<file path="config.mk">
export PLATFORM = ihp-sg13g2
export DESIGN_NAME = cpu_sequencer
export DESIGN_NICKNAME = d
export VERILOG_FILES = /design/src/rtl/cpu_sequencer_pkg.sv /design/src/rtl/cpu_sequencer_ctrl_decode.sv /design/src/rtl/cpu_sequencer.sv
export SDC_FILE = /design/constraint.sdc
export NUM_CORES = 1
export LEC_CHECK = 0
export ABC_AREA = 1
export BUFFER_PORTS_ARGS = -buffer_cell sg13g2_buf_2
export CORE_UTILIZATION = 57
export DETAILED_ROUTE_END_ITERATION = 16
export GPL_TIMING_DRIVEN = 0
export PLACE_DENSITY = 0.94
export SLEW_MARGIN = 20
export SYNTH_ARGS = -nofsm -noshare
export SYNTH_HDL_FRONTEND = slang
export SYNTH_SLANG_ARGS = --single-unit
export TNS_END_PERCENT = 20
</file>
<file path="constraint.sdc">
create_clock -name clk -period 3.2 [get_ports clk]
set_input_delay 0.48 -clock clk [delete_from_list [all_inputs] [get_ports clk]]
set_output_delay 0.48 -clock clk [all_outputs]
set_load 0.05 [all_outputs]
</file>
<file path="src/rtl/cpu_sequencer_pkg.sv">
`default_nettype none
// ============================================================================
//  Module   : cpu_sequencer_pkg
//  Purpose  : Shared types and constants for the accumulator CPU sequencer:
//             opcodes, one-hot instruction phases, the datapath strobe bundle.
//  Revision : 1.0 - initial release
// ============================================================================
package cpu_sequencer_pkg;

  // 3-bit opcode field of the instruction register; every encoding is legal.
  typedef enum logic [2:0] {
    HLT = 3'd0,
    SKZ = 3'd1,
    ADD = 3'd2,
    AND = 3'd3,
    XOR = 3'd4,
    LDA = 3'd5,
    STO = 3'd6,
    JMP = 3'd7
  } opcodes_t;

  // One-hot phase encoding; any other pattern is treated as corrupt.
  typedef enum logic [7:0] {
    INST_ADDR  = 8'h01,
    INST_FETCH = 8'h02,
    INST_LOAD  = 8'h04,
    IDLE       = 8'h08,
    OP_ADDR    = 8'h10,
    OP_FETCH   = 8'h20,
    ALU_OP     = 8'h40,
    STORE      = 8'h80
  } state_t;

  // Datapath strobes, sel in the MSB.
  typedef struct packed {
    logic sel;
    logic rd;
    logic ld_ir;
    logic inc_pc;
    logic ld_pc;
    logic ld_ac;
    logic wr;
    logic data_e;
  } ctrl_t;

  localparam int INSTR_CYCLES = 8;

  localparam ctrl_t CTRL_IDLE = '{sel: 1'b1, rd: 1'b0, ld_ir: 1'b0, inc_pc: 1'b0,
                                  ld_pc: 1'b0, ld_ac: 1'b0, wr: 1'b0, data_e: 1'b0};

  // Opcodes that read memory and load the accumulator from the ALU.
  function automatic logic is_aluop(input opcodes_t op);
    return (op == ADD) || (op == AND) || (op == XOR) || (op == LDA);
  endfunction

endpackage
`default_nettype wire

</file>
<file path="src/rtl/cpu_sequencer_ctrl_decode.sv">
`default_nettype none
// ============================================================================
//  Module   : ctrl_decode
//  Purpose  : Purely combinational decode of (phase, opcode, zero, halted)
//             into the datapath strobe bundle.
//  Revision : 1.0 - initial release
// ============================================================================
module ctrl_decode
  import cpu_sequencer_pkg::*;
(
  input  state_t   phase,
  input  opcodes_t opcode,
  input  logic     zero,
  input  logic     halted,
  output ctrl_t    ctrl
);

  logic w_alu;
  assign w_alu = is_aluop(opcode);

  // Strobe decode; a halted machine drives nothing.
  always_comb begin
    ctrl = '0;
    if (!halted) begin
      case (phase)
        INST_ADDR: begin
          ctrl.sel = 1'b1;
        end
        INST_FETCH: begin
          ctrl.sel = 1'b1;
          ctrl.rd  = 1'b1;
        end
        INST_LOAD, IDLE: begin
          ctrl.sel   = 1'b1;
          ctrl.rd    = 1'b1;
          ctrl.ld_ir = 1'b1;
        end
        OP_ADDR: begin
          ctrl.inc_pc = (opcode != HLT);
        end
        OP_FETCH: begin
          ctrl.rd     = w_alu;
          ctrl.inc_pc = (opcode == SKZ) && zero;
        end
        ALU_OP: begin
          ctrl.rd     = w_alu;
          ctrl.ld_ac  = w_alu;
          ctrl.ld_pc  = (opcode == JMP);
          ctrl.data_e = (opcode == STO);
        end
        STORE: begin
          ctrl.rd     = w_alu;
          ctrl.ld_ac  = w_alu;
          ctrl.ld_pc  = (opcode == JMP);
          ctrl.inc_pc = (opcode == JMP);
          ctrl.wr     = (opcode == STO);
          ctrl.data_e = (opcode == STO);
        end
        default: begin
          ctrl = '0;
        end
      endcase
    end
  end

endmodule
`default_nettype wire

</file>
<file path="src/rtl/cpu_sequencer.sv">
`default_nettype none
// ============================================================================
//  Module   : cpu_sequencer
//  Purpose  : Eight-phase control FSM of the accumulator CPU. Holds the phase
//             register, the sticky halt flag and the retired-instruction
//             counter; strobes come from ctrl_decode.
//  Revision : 1.0 - initial release
// ============================================================================
module cpu_sequencer
  import cpu_sequencer_pkg::*;
#(
  parameter int CNT_W = 16
) (
  input  logic             clk,
  input  logic             rst,
  input  opcodes_t         opcode,
  input  logic             zero,
  output state_t           phase,
  output logic             sel,
  output logic             rd,
  output logic             ld_ir,
  output logic             inc_pc,
  output logic             ld_pc,
  output logic             ld_ac,
  output logic             wr,
  output logic             data_e,
  output logic             halt,
  output logic [CNT_W-1:0] instr_cnt
);

  state_t           r_phase;
  state_t           w_phase_next;
  logic             r_halted;
  logic             w_halted_next;
  logic [CNT_W-1:0] r_cnt;
  ctrl_t            w_ctrl;

  // State register, halt flag and retired-instruction counter.
  always_ff @(posedge clk) begin
    if (rst) begin
      r_phase  <= INST_ADDR;
      r_halted <= 1'b0;
      r_cnt    <= '0;
    end else begin
      r_phase  <= w_phase_next;
      r_halted <= w_halted_next;
      if (r_phase == STORE && !r_halted) begin
        r_cnt <= r_cnt + CNT_W'(1);
      end
    end
  end

  // Next phase: fixed ring, except HLT parks the machine in OP_ADDR.
  always_comb begin
    w_phase_next  = INST_ADDR;
    w_halted_next = r_halted;
    if (r_halted) begin
      w_phase_next = r_phase;
    end else begin
      case (r_phase)
        INST_ADDR:  w_phase_next = INST_FETCH;
        INST_FETCH: w_phase_next = INST_LOAD;
        INST_LOAD:  w_phase_next = IDLE;
        IDLE:       w_phase_next = OP_ADDR;
        OP_ADDR: begin
          if (opcode == HLT) begin
            w_phase_next  = OP_ADDR;
            w_halted_next = 1'b1;
          end else begin
            w_phase_next = OP_FETCH;
          end
        end
        OP_FETCH:   w_phase_next = ALU_OP;
        ALU_OP:     w_phase_next = STORE;
        STORE:      w_phase_next = INST_ADDR;
        default:    w_phase_next = INST_ADDR;
      endcase
    end
  end

  ctrl_decode u_ctrl_decode (
    .phase  (r_phase),
    .opcode (opcode),
    .zero   (zero),
    .halted (r_halted),
    .ctrl   (w_ctrl)
  );

  assign {sel, rd, ld_ir, inc_pc, ld_pc, ld_ac, wr, data_e} = w_ctrl;
  assign phase     = r_phase;
  assign halt      = r_halted;
  assign instr_cnt = r_cnt;

endmodule
`default_nettype wire

</file>
==> impl_metrics.tcl, run 1 <==
set metrics [dict create \
    metal4_length_um 84 \
    worstSetupStartpointType "flop" \
    vias 1274 \
    tightest_slew_ps 270 \
    dp.cells 241 \
    cts_tree "done" \
    drv_cap 0 \
    worstPathRequired_ps 2720 \
    holdCritStartpoint "instr_cnt[12]" \
    areaGrowthSynthToFinish_pct 24.4 \
    rsz0062_at_grt "no" \
    syn_avg_cell_area_um2 14.0 \
    gp_congestion 0.490 \
    period_share 0.581 \
    cp_cell_sequence "nor2_1, inv_1, nor4_1, inv_1, a21o_1, a21oi_1, buf_2" \
    outcome "finished clean" \
    grt_pass1_wl_mm 7.34 \
    maxSlewViolCount 0 \
    ant_nets 0 \
    final_area_um2 3060 \
    antenna_found_initial 0 \
    track_usage 0.0670 \
    first_pass_iters 4 \
    die_h_um 101 \
    cts_buffers 5 \
    clk_latency_ps 210 \
    worst_slack_ps 1340 \
    crit_fanout 5 \
    initial_utilization 0.587 \
    tns_ps 0 \
    yosys.area.top_type "dfrbpq_1" \
    wl_metal2_mm 2.39 \
    synth_warnings 1 \
    cts_setup_buffers 0 \
    first_global_vias 1319 \
    yosys_register_bits 25 \
    remaining_drc_errors 0 \
    period_minus_slack_ps 1860 \
    synth_area_um2 2460 \
    htreeDepth 2 \
    finalSetupViolCount 0 \
    slew_headroom 0.892 \
    synth_area_leaders "dfrbpq_1, nor2_1, nor3_1, inv_1, nand2_1" \
    max_stage_delay_ps 250 \
    ctsHoldBuffers 0 \
    timing.rr.end "instr_cnt[14]" \
    drt_wl_total_mm 4.46 \
    io_buffers 37 \
    hold_violations 0 \
    drive_gt1_frac 0.217 \
    wl_metal3_mm 1.98 \
    cts.sinks 25 \
    grt_max_degree 9 \
    endpoint "rd" \
    vias_per_cell 5.12 \
    nets 254 \
    clock_path_buffers 2 \
    yosysSeqAreaShare 0.497 \
    cpMostUsedCell "inv_1" \
    timing.fmax_mhz 538 \
    place_area_um2 3000 \
    die_w_um 101 \
    dpl.hpwl_mm 3.66 \
    path_class "reg2out" \
    clkSlewWorstSetupHoldPaths_ps 80 \
    layout_common_cells "buf_2, nor2_1, inv_1" \
    fin_worst_skew_ps 10.9 \
    dp_worst_setup_slack_ps 1520 \
    peakVddDrop_mv 1.96 \
    root_buffer "buf_2" \
    rows 17 \
    cts_resized 0 \
    tap_cells 0 \
    overflow 0 \
    drtIter0Drc 36 \
    r2r_slack_ps 1490 \
    worstPathArrival_ps 1380 \
    powerDensity_nw_per_um2 191 \
    ios 39 \
    cp-startpoint "phase[5]" \
    p_leak_uw 0.0783 \
    diodes 0 \
    yosys.area.top_type_share 0.497 \
    r2r_start "halt" \
    power.total_uw 585 \
    min_path_type "reg2reg" \
    drv_fanout 0 \
    final_common_cell "buf_2" \
    layout.cells.non_filler 249 \
    synth_cell_types 25 \
    rr_worst_depth 10 \
    synthCells 176 \
    dieArea_um2 10100 \
    cp-end-kind "primary output" \
    core_area_um2 4190 \
    wl_per_cell_um 17.9 \
    slowest_stage "nor4_1" \
]
[cell families after synthesis]
kind of cell / count (synthesis) / share of synthesized area
other cells: 1 / 0.00295
flops: 25 / 0.497
buf+inv: 32 / 0.0744
compound gates: 19 / 0.0736
simple gates: 99 / 0.352
[report_power, final]
group | switching [µW] | total, µW | internal, µW
combinational | 39.2 | 55.6 | 16.4
sequential | 4.13 | 428 | 424
clock | 67.7 | 102 | 34.3
[critical path: cells and delay by family (launching register included)]
kind,cells,cell delay [ps]
AO/OA/AOI/OAI,2,210
AND/OR/NAND/NOR,2,370
buffers and inverters,3,350
flip-flops,1,230
[per-layer routing]
| metal | up-vias | GRT usage | part of all wire |
|---|---|---|---|
| Metal5 | - | 0 | 0 |
| Metal4 | 0 | 0.00149 | 0.019 |
| Metal3 | 15 | 0.100 | 0.44 |
| Metal2 | 552 | 0.176 | 0.54 |
| Metal1 | 707 | - | - |
[synthesized netlist by cell type]
cell / instances
nor4_1: 2
dfrbpq_1: 25
nand2b_2: 1
nor2b_1: 5
and3_1: 1
nor2b_2: 1
nand2_2: 3
nor3_2: 2
tiehi: 1
inv_1: 28
nor2_2: 4
and2_1: 1
nor3_1: 18
a21o_1: 1
nand2_1: 15
nand3_1: 6
o21ai_1: 6
buf_1: 3
nand2b_1: 1
a21oi_1: 11
nand4_1: 5
nor2_1: 33
a221oi_1: 1
nand3b_1: 1
buf_2: 1
[cell type report]
type,instances,area [µm²]
flip-flops and latches,25,1220
fillers,238,1130
multi-input cells,118,1050
repair buffers,41,365
tie cells,25,181
inverters,28,152
clock buffers,5,45.4
plain buffers,4,30.8
clock inverters,3,16.3
[state kept, by name, indices dropped and copies added, names as in the netlist]
| name | flops |
|---|---|
| instr_cnt | 16 |
| phase | 8 |
| halt | 1 |
[worst min-delay path by stage]
| stage | cells past startpoint | endpoint | slack, ps |
|---|---|---|---|
| global placement | 2 | instr_cnt[12] | 310 |
| detailed placement | 2 | instr_cnt[5] | 310 |
| floorplan | 2 | instr_cnt[10] | 440 |
| CTS | 2 | instr_cnt[5] | 330 |
| global route | 2 | instr_cnt[5] | 350 |
| finish | 2 | instr_cnt[12] | 330 |
[through the flow]
step                      hold WS (ps)  utilization
after global routing               349        0.731
final                              328        0.731
after floorplan                    436            -
after global placement             306        0.709
after CTS                          330        0.731
after detailed placement           308        0.716
Note: power is estimated with default switching activity, not from simulation.
==> run 2: changes to the inputs <==
--- a/config.mk
+++ b/config.mk
@@ -7,10 +7,11 @@
 export LEC_CHECK = 0
 export ABC_AREA = 1
 export BUFFER_PORTS_ARGS = -buffer_cell sg13g2_buf_2
-export CORE_UTILIZATION = 57
+export CORE_ASPECT_RATIO = 1.2
+export CORE_UTILIZATION = 48
 export DETAILED_ROUTE_END_ITERATION = 16
 export GPL_TIMING_DRIVEN = 0
-export PLACE_DENSITY = 0.94
+export PLACE_DENSITY = 0.85
 export SLEW_MARGIN = 20
 export SYNTH_ARGS = -nofsm -noshare
 export SYNTH_HDL_FRONTEND = slang
==> constraint.sdc (replaced) <==
create_clock -name clk -period 1.68 [get_ports clk]
set_input_delay 0.252 -clock clk [delete_from_list [all_inputs] [get_ports clk]]
set_output_delay 0.252 -clock clk [all_outputs]
set_load 0.05 [all_outputs]
==> impl_metrics.tcl, run 2 (synthesis results as in run 1) <==
set metrics [dict create \
    outcome "finished clean" \
    io_buffers 37 \
    metal4_length_um 219 \
    first_pass_iters 4 \
    tap_cells 0 \
    ios 39 \
    root_buffer "buf_4" \
    cts_buffers 5 \
    cpMostUsedCell "nor2_2" \
    cp-startpoint "phase[3]" \
    rows 20 \
    drive_gt1_frac 0.258 \
    holdCritStartpoint "rst" \
    clk_latency_ps 200 \
    finalSetupViolCount 0 \
    maxSlewViolCount 0 \
    clock_path_buffers 2 \
    fin_worst_skew_ps 6.01 \
    p_seq_frac 0.696 \
    diodes 0 \
    period_share 0.975 \
    grt_max_degree 9 \
    slew_headroom 0.924 \
    layout_common_cells "buf_2, nor2_1, inv_1" \
    die_h_um 113 \
    switchingPower_uw 221 \
    antenna_found_initial 0 \
    hold_violations 0 \
    timing.fmax_mhz 611 \
    wl_metal3_mm 1.91 \
    path_class "reg2reg" \
    p_leak_uw 0.118 \
    multi_input_area_um2 1080 \
    dpl.hpwl_mm 3.88 \
    switching_share 0.186 \
    slowest_stage "dfrbpq_2" \
    drtIter0Drc 50 \
    r2r_start "phase[3]" \
    areaGrowthSynthToFinish_pct 30.6 \
    peakVddDrop_mv 4.75 \
    cp_cell_sequence "nor2_2, nand2_2, nor2_2, nand4_1, buf_2, nor3_2, nand4_1, buf_2, nor3_2, and2_1, nor2_2, nor2_2" \
    worst_slack_ps 42.5 \
    nets 265 \
    crit_fanout 5 \
    drv_fanout 0 \
    pwr-share-clk 0.209 \
    dieArea_um2 11400 \
    worstPathArrival_ps 1720 \
    cts.sinks 25 \
    wl_metal2_mm 2.84 \
    remaining_drc_errors 0 \
    ctsHoldBuffers 0 \
    htreeDepth 2 \
    cp-end-kind "flop" \
    regArea_um2 1230 \
    grt_pass1_wl_mm 7.60 \
    max_stage_delay_ps 210 \
    fin_util 0.657 \
    overflow 0 \
    wl_per_cell_um 19.1 \
    first_global_vias 1277 \
    fillers 263 \
    cp_top_family "simple AND/OR/NAND/NOR gates" \
    tightest_slew_ps 190 \
    min_path_type "in2reg" \
    vias 1365 \
    track_usage 0.0614 \
    gp_congestion 0.489 \
    cts_tree "done" \
    initial_utilization 0.503 \
    rsz0062_at_grt "yes" \
    die_w_um 100 \
    worstPathRequired_ps 1760 \
    internal-power_uw 963 \
    period_minus_slack_ps 1640 \
    drv_cap 0 \
    powerDensity_nw_per_um2 368 \
    core_area_um2 4900 \
    worstSetupStartpointType "flop" \
    power.total_uw 1180 \
    clkSlewWorstSetupHoldPaths_ps 50 \
    largest_reg_flops 16 \
    comb_power_share 0.094 \
    critPathBufInv 2 \
    dp_worst_setup_slack_ps -20.7 \
    drt_wl_total_mm 4.97 \
    ant_nets 0 \
    final_common_cell "buf_2" \
    vias_per_cell 5.25 \
]
-- run 2: cell count changes in the layout (fill, tap and decap cells not counted) --
cell,delta
dfrbpq_1,-5
nor2_2,+3
inv_1,-1
nor4_1,-2
buf_1,+9
nor2_1,-3
inv_2,+1
buf_2,-3
buf_4,+5
dfrbpq_2,+5
nor4_2,+2
-- run 2: final timing paths --
| check | to | slack [ps] | cells past startpoint |
|---|---|---|---|
| min | instr_cnt[5] | 200 | 2 |
| max | instr_cnt[14] | 40 | 12 |
| max reg2reg | instr_cnt[14] | 40 | 12 |
| min reg2reg | instr_cnt[11] | 320 | 2 |
-- run 2: metrics by stage --
stage / instance area (µm²) / hold slack (ps) / setup TNS, ps / cells
2_1_floorplan: 2640 / 424 / 0 / 200
3_3_place_gp: 2970 / 308 / 0 / 237
3_5_place_dp: 3000 / 307 / -32.8 / 241
4_1_cts: 3100 / 196 / 0 / 250
5_1_grt: 3220 / 197 / -240 / 260
6_report: 3220 / 200 / 0 / 260
-- run 2: per-layer routing --
| layer | global-route usage | share of wire | up-vias |
|---|---|---|---|
| Metal1 | - | - | 730 |
| Metal2 | 0.168 | 0.57 | 589 |
| Metal3 | 0.0865 | 0.38 | 46 |
| Metal4 | 0 | 0.044 | 0 |
| Metal5 | 0 | 0 | - |
-- run 2: worst reg2reg max path: stages (launching register included) --
cell      delay [ps]
dfrbpq_2         210
nor2_2            90
nand2_2          120
nor2_2           120
nand4_1          140
buf_2            110
nor3_2           120
nand4_1          110
buf_2            110
nor3_2           170
and2_1           150
nor2_2            40
nor2_2            40
-- run 2: cell type report --
type,count,share of cell area
buffer,4,0.00958
clock buffer,5,0.0225
sequential,25,0.383
timing repair buffer,52,0.139
clock inverter,3,0.00507
tie,25,0.0564
inverter,28,0.0479
multi-input combinational,118,0.336
-- run 2: power by group through the flow --
stage	logic, µW	clock network [µW]	registers [µW]
finish	112	248	824
global route	120	275	824
CTS	107	256	821
floorplan	60.8	0	848
global placement	104	0	833
detailed placement	107	0	833
-- run 2: repair_timing --
item	4_1_cts	5_1_grt
gates cloned	0	0
setup buffers	1	10
setup endpoints to repair	2	11
pin swaps	1	10
resized for setup	0	11
==> run 3: changes to the inputs <==
==> constraint.sdc (replaced) <==
create_clock -name clk -period 1.68 [get_ports clk]
set_input_delay 0.252 -clock clk [delete_from_list [all_inputs] [get_ports clk]]
set_output_delay 0.252 -clock clk [all_outputs]
set_load 0.1 [all_outputs]
==> impl_metrics.tcl, run 3 (synthesis results as in run 1) <==
set metrics [dict create \
    outcome "finished clean" \
    ant_nets 0 \
    hold_violations 0 \
    overflow 0 \
    ios 39 \
    layout_common_cells "buf_2, buf_1, inv_1, nor2_1, tiehi" \
    track_usage 0.0615 \
    crit_fanout 5 \
    cts_buffers 5 \
    cts.sinks 25 \
    io_buffers 37 \
    remaining_drc_errors 0 \
    rows 20 \
    internal-power_uw 984 \
    finalSetupViolCount 0 \
    tightest_slew_ps 217 \
    vias_per_cell 5.25 \
    rsz0062_at_grt "yes" \
    fillers 266 \
    dpl.hpwl_mm 3.80 \
    root_buffer "buf_4" \
    p_leak_uw 0.108 \
    die_w_um 100 \
    diodes 0 \
    period_minus_slack_ps 1670 \
    clk_latency_ps 200 \
    worstPathRequired_ps 1760 \
    drtIter0Drc 63 \
    drt_wl_total_mm 5.22 \
    grt_pass1_wl_mm 7.52 \
    drv_fanout 0 \
    cts_tree "done" \
    period_share 0.996 \
    fin_worst_skew_ps 3.21 \
    power.total_uw 1250 \
    first_pass_iters 4 \
    initial_utilization 0.503 \
    worstSetupStartpointType "flop" \
    largest_reg_flops 16 \
    switching_share 0.212 \
    min_path_type "in2reg" \
    first_global_vias 1326 \
    areaGrowthSynthToFinish_pct 38.4 \
    clkSlewWorstSetupHoldPaths_ps 50 \
    die_h_um 113 \
    r2r_slack_ps 7 \
    cp-end-kind "flop" \
    core_area_um2 4900 \
    final_area_um2 3410 \
    powerDensity_nw_per_um2 366 \
    antenna_found_initial 0 \
    timing.fmax_mhz 598 \
    vias 1448 \
    slew_headroom 0.913 \
    place_area_um2 3020 \
    wl_per_cell_um 18.9 \
    ctsHoldBuffers 0 \
    whs_ps 259 \
    pwr-share-clk 0.199 \
    p_seq_frac 0.659 \
    comb_power_share 0.142 \
    peakVddDrop_mv 2.59 \
    htreeDepth 2 \
    worstPathArrival_ps 1750 \
    grt_max_degree 9 \
    dieArea_um2 11400 \
    maxSlewViolCount 0 \
    clock_path_buffers 2 \
    final_common_cell "buf_2" \
    path_class "reg2reg" \
    tap_cells 0 \
    switchingPower_uw 265 \
    nets 281 \
    gp_congestion 0.489 \
    drv_cap 0 \
    drive_gt1_frac 0.275 \
]
run 3: per-layer routing:
metal   track usage  wire length [µm]  vias to the layer above
Metal5            0                14                        -
Metal4      0.00215               234                        2
Metal3       0.0858              2080                       45
Metal2        0.167              2890                      637
Metal1            -                 -                      764
run 3: final timing paths:
check / startpoint / end / cells past startpoint
worst min-delay path: rst / phase[0] / 3
worst min register to register: instr_cnt[12] / instr_cnt[12] / 2
worst max-delay path: phase[0] / instr_cnt[7] / 16
worst max register to register: phase[0] / instr_cnt[7] / 16
run 3: layout make-up:
class	count	area, µm²	area share
multi-input combinational	118	1110	0.325
clock buffer	5	72.6	0.0213
sequential	25	1240	0.363
tie	25	181	0.0532
clock inverter	3	16.3	0.00479
timing repair buffer	68	604	0.177
inverter	28	158	0.0463
buffer	4	30.8	0.00905
run 3: metrics by stage:
stage / std cells / setup TNS, ps / worst slack [ps] / utilization
after floorplan: 200 / -1540 / -242 / -
after global placement: 237 / 0 / 37.3 / 0.610
after detailed placement: 241 / -20.5 / -16.8 / 0.616
after CTS: 250 / -28.9 / -22.6 / 0.642
after global routing: 276 / -714 / -160 / 0.696
final: 276 / 0 / 6.91 / 0.696
run 3: what timing repair did:
item	4_1_cts	5_1_grt
pin swaps	2	10
setup endpoints to repair	8	12
setup buffers	1	26
gates resized for setup	5	20
endpoints found under the hold margin	0	0
run 3: worst max-delay path: stages (launching register included):
cell and delay (ps):
dfrbpq_2 210, nor2_2 80, nand2_2 90, nor2_2 110
nand4_1 160, buf_2 130, nor3_2 150, buf_1 100
buf_1 60, buf_1 60, buf_1 60, buf_1 60
buf_1 60, buf_1 60, buf_1 60, buf_1 60
nor3_1 40
run 3: power by group through the flow:
| stage | clock network [µW] | logic [µW] | registers, µW |
|---|---|---|---|
| 2_1_floorplan | 0 | 80.5 | 865 |
| 4_1_cts | 255 | 159 | 821 |
| 3_5_place_dp | 0 | 145 | 833 |
| 3_3_place_gp | 0 | 142 | 833 |
| 5_1_grt | 277 | 188 | 822 |
| 6_report | 249 | 177 | 823 |
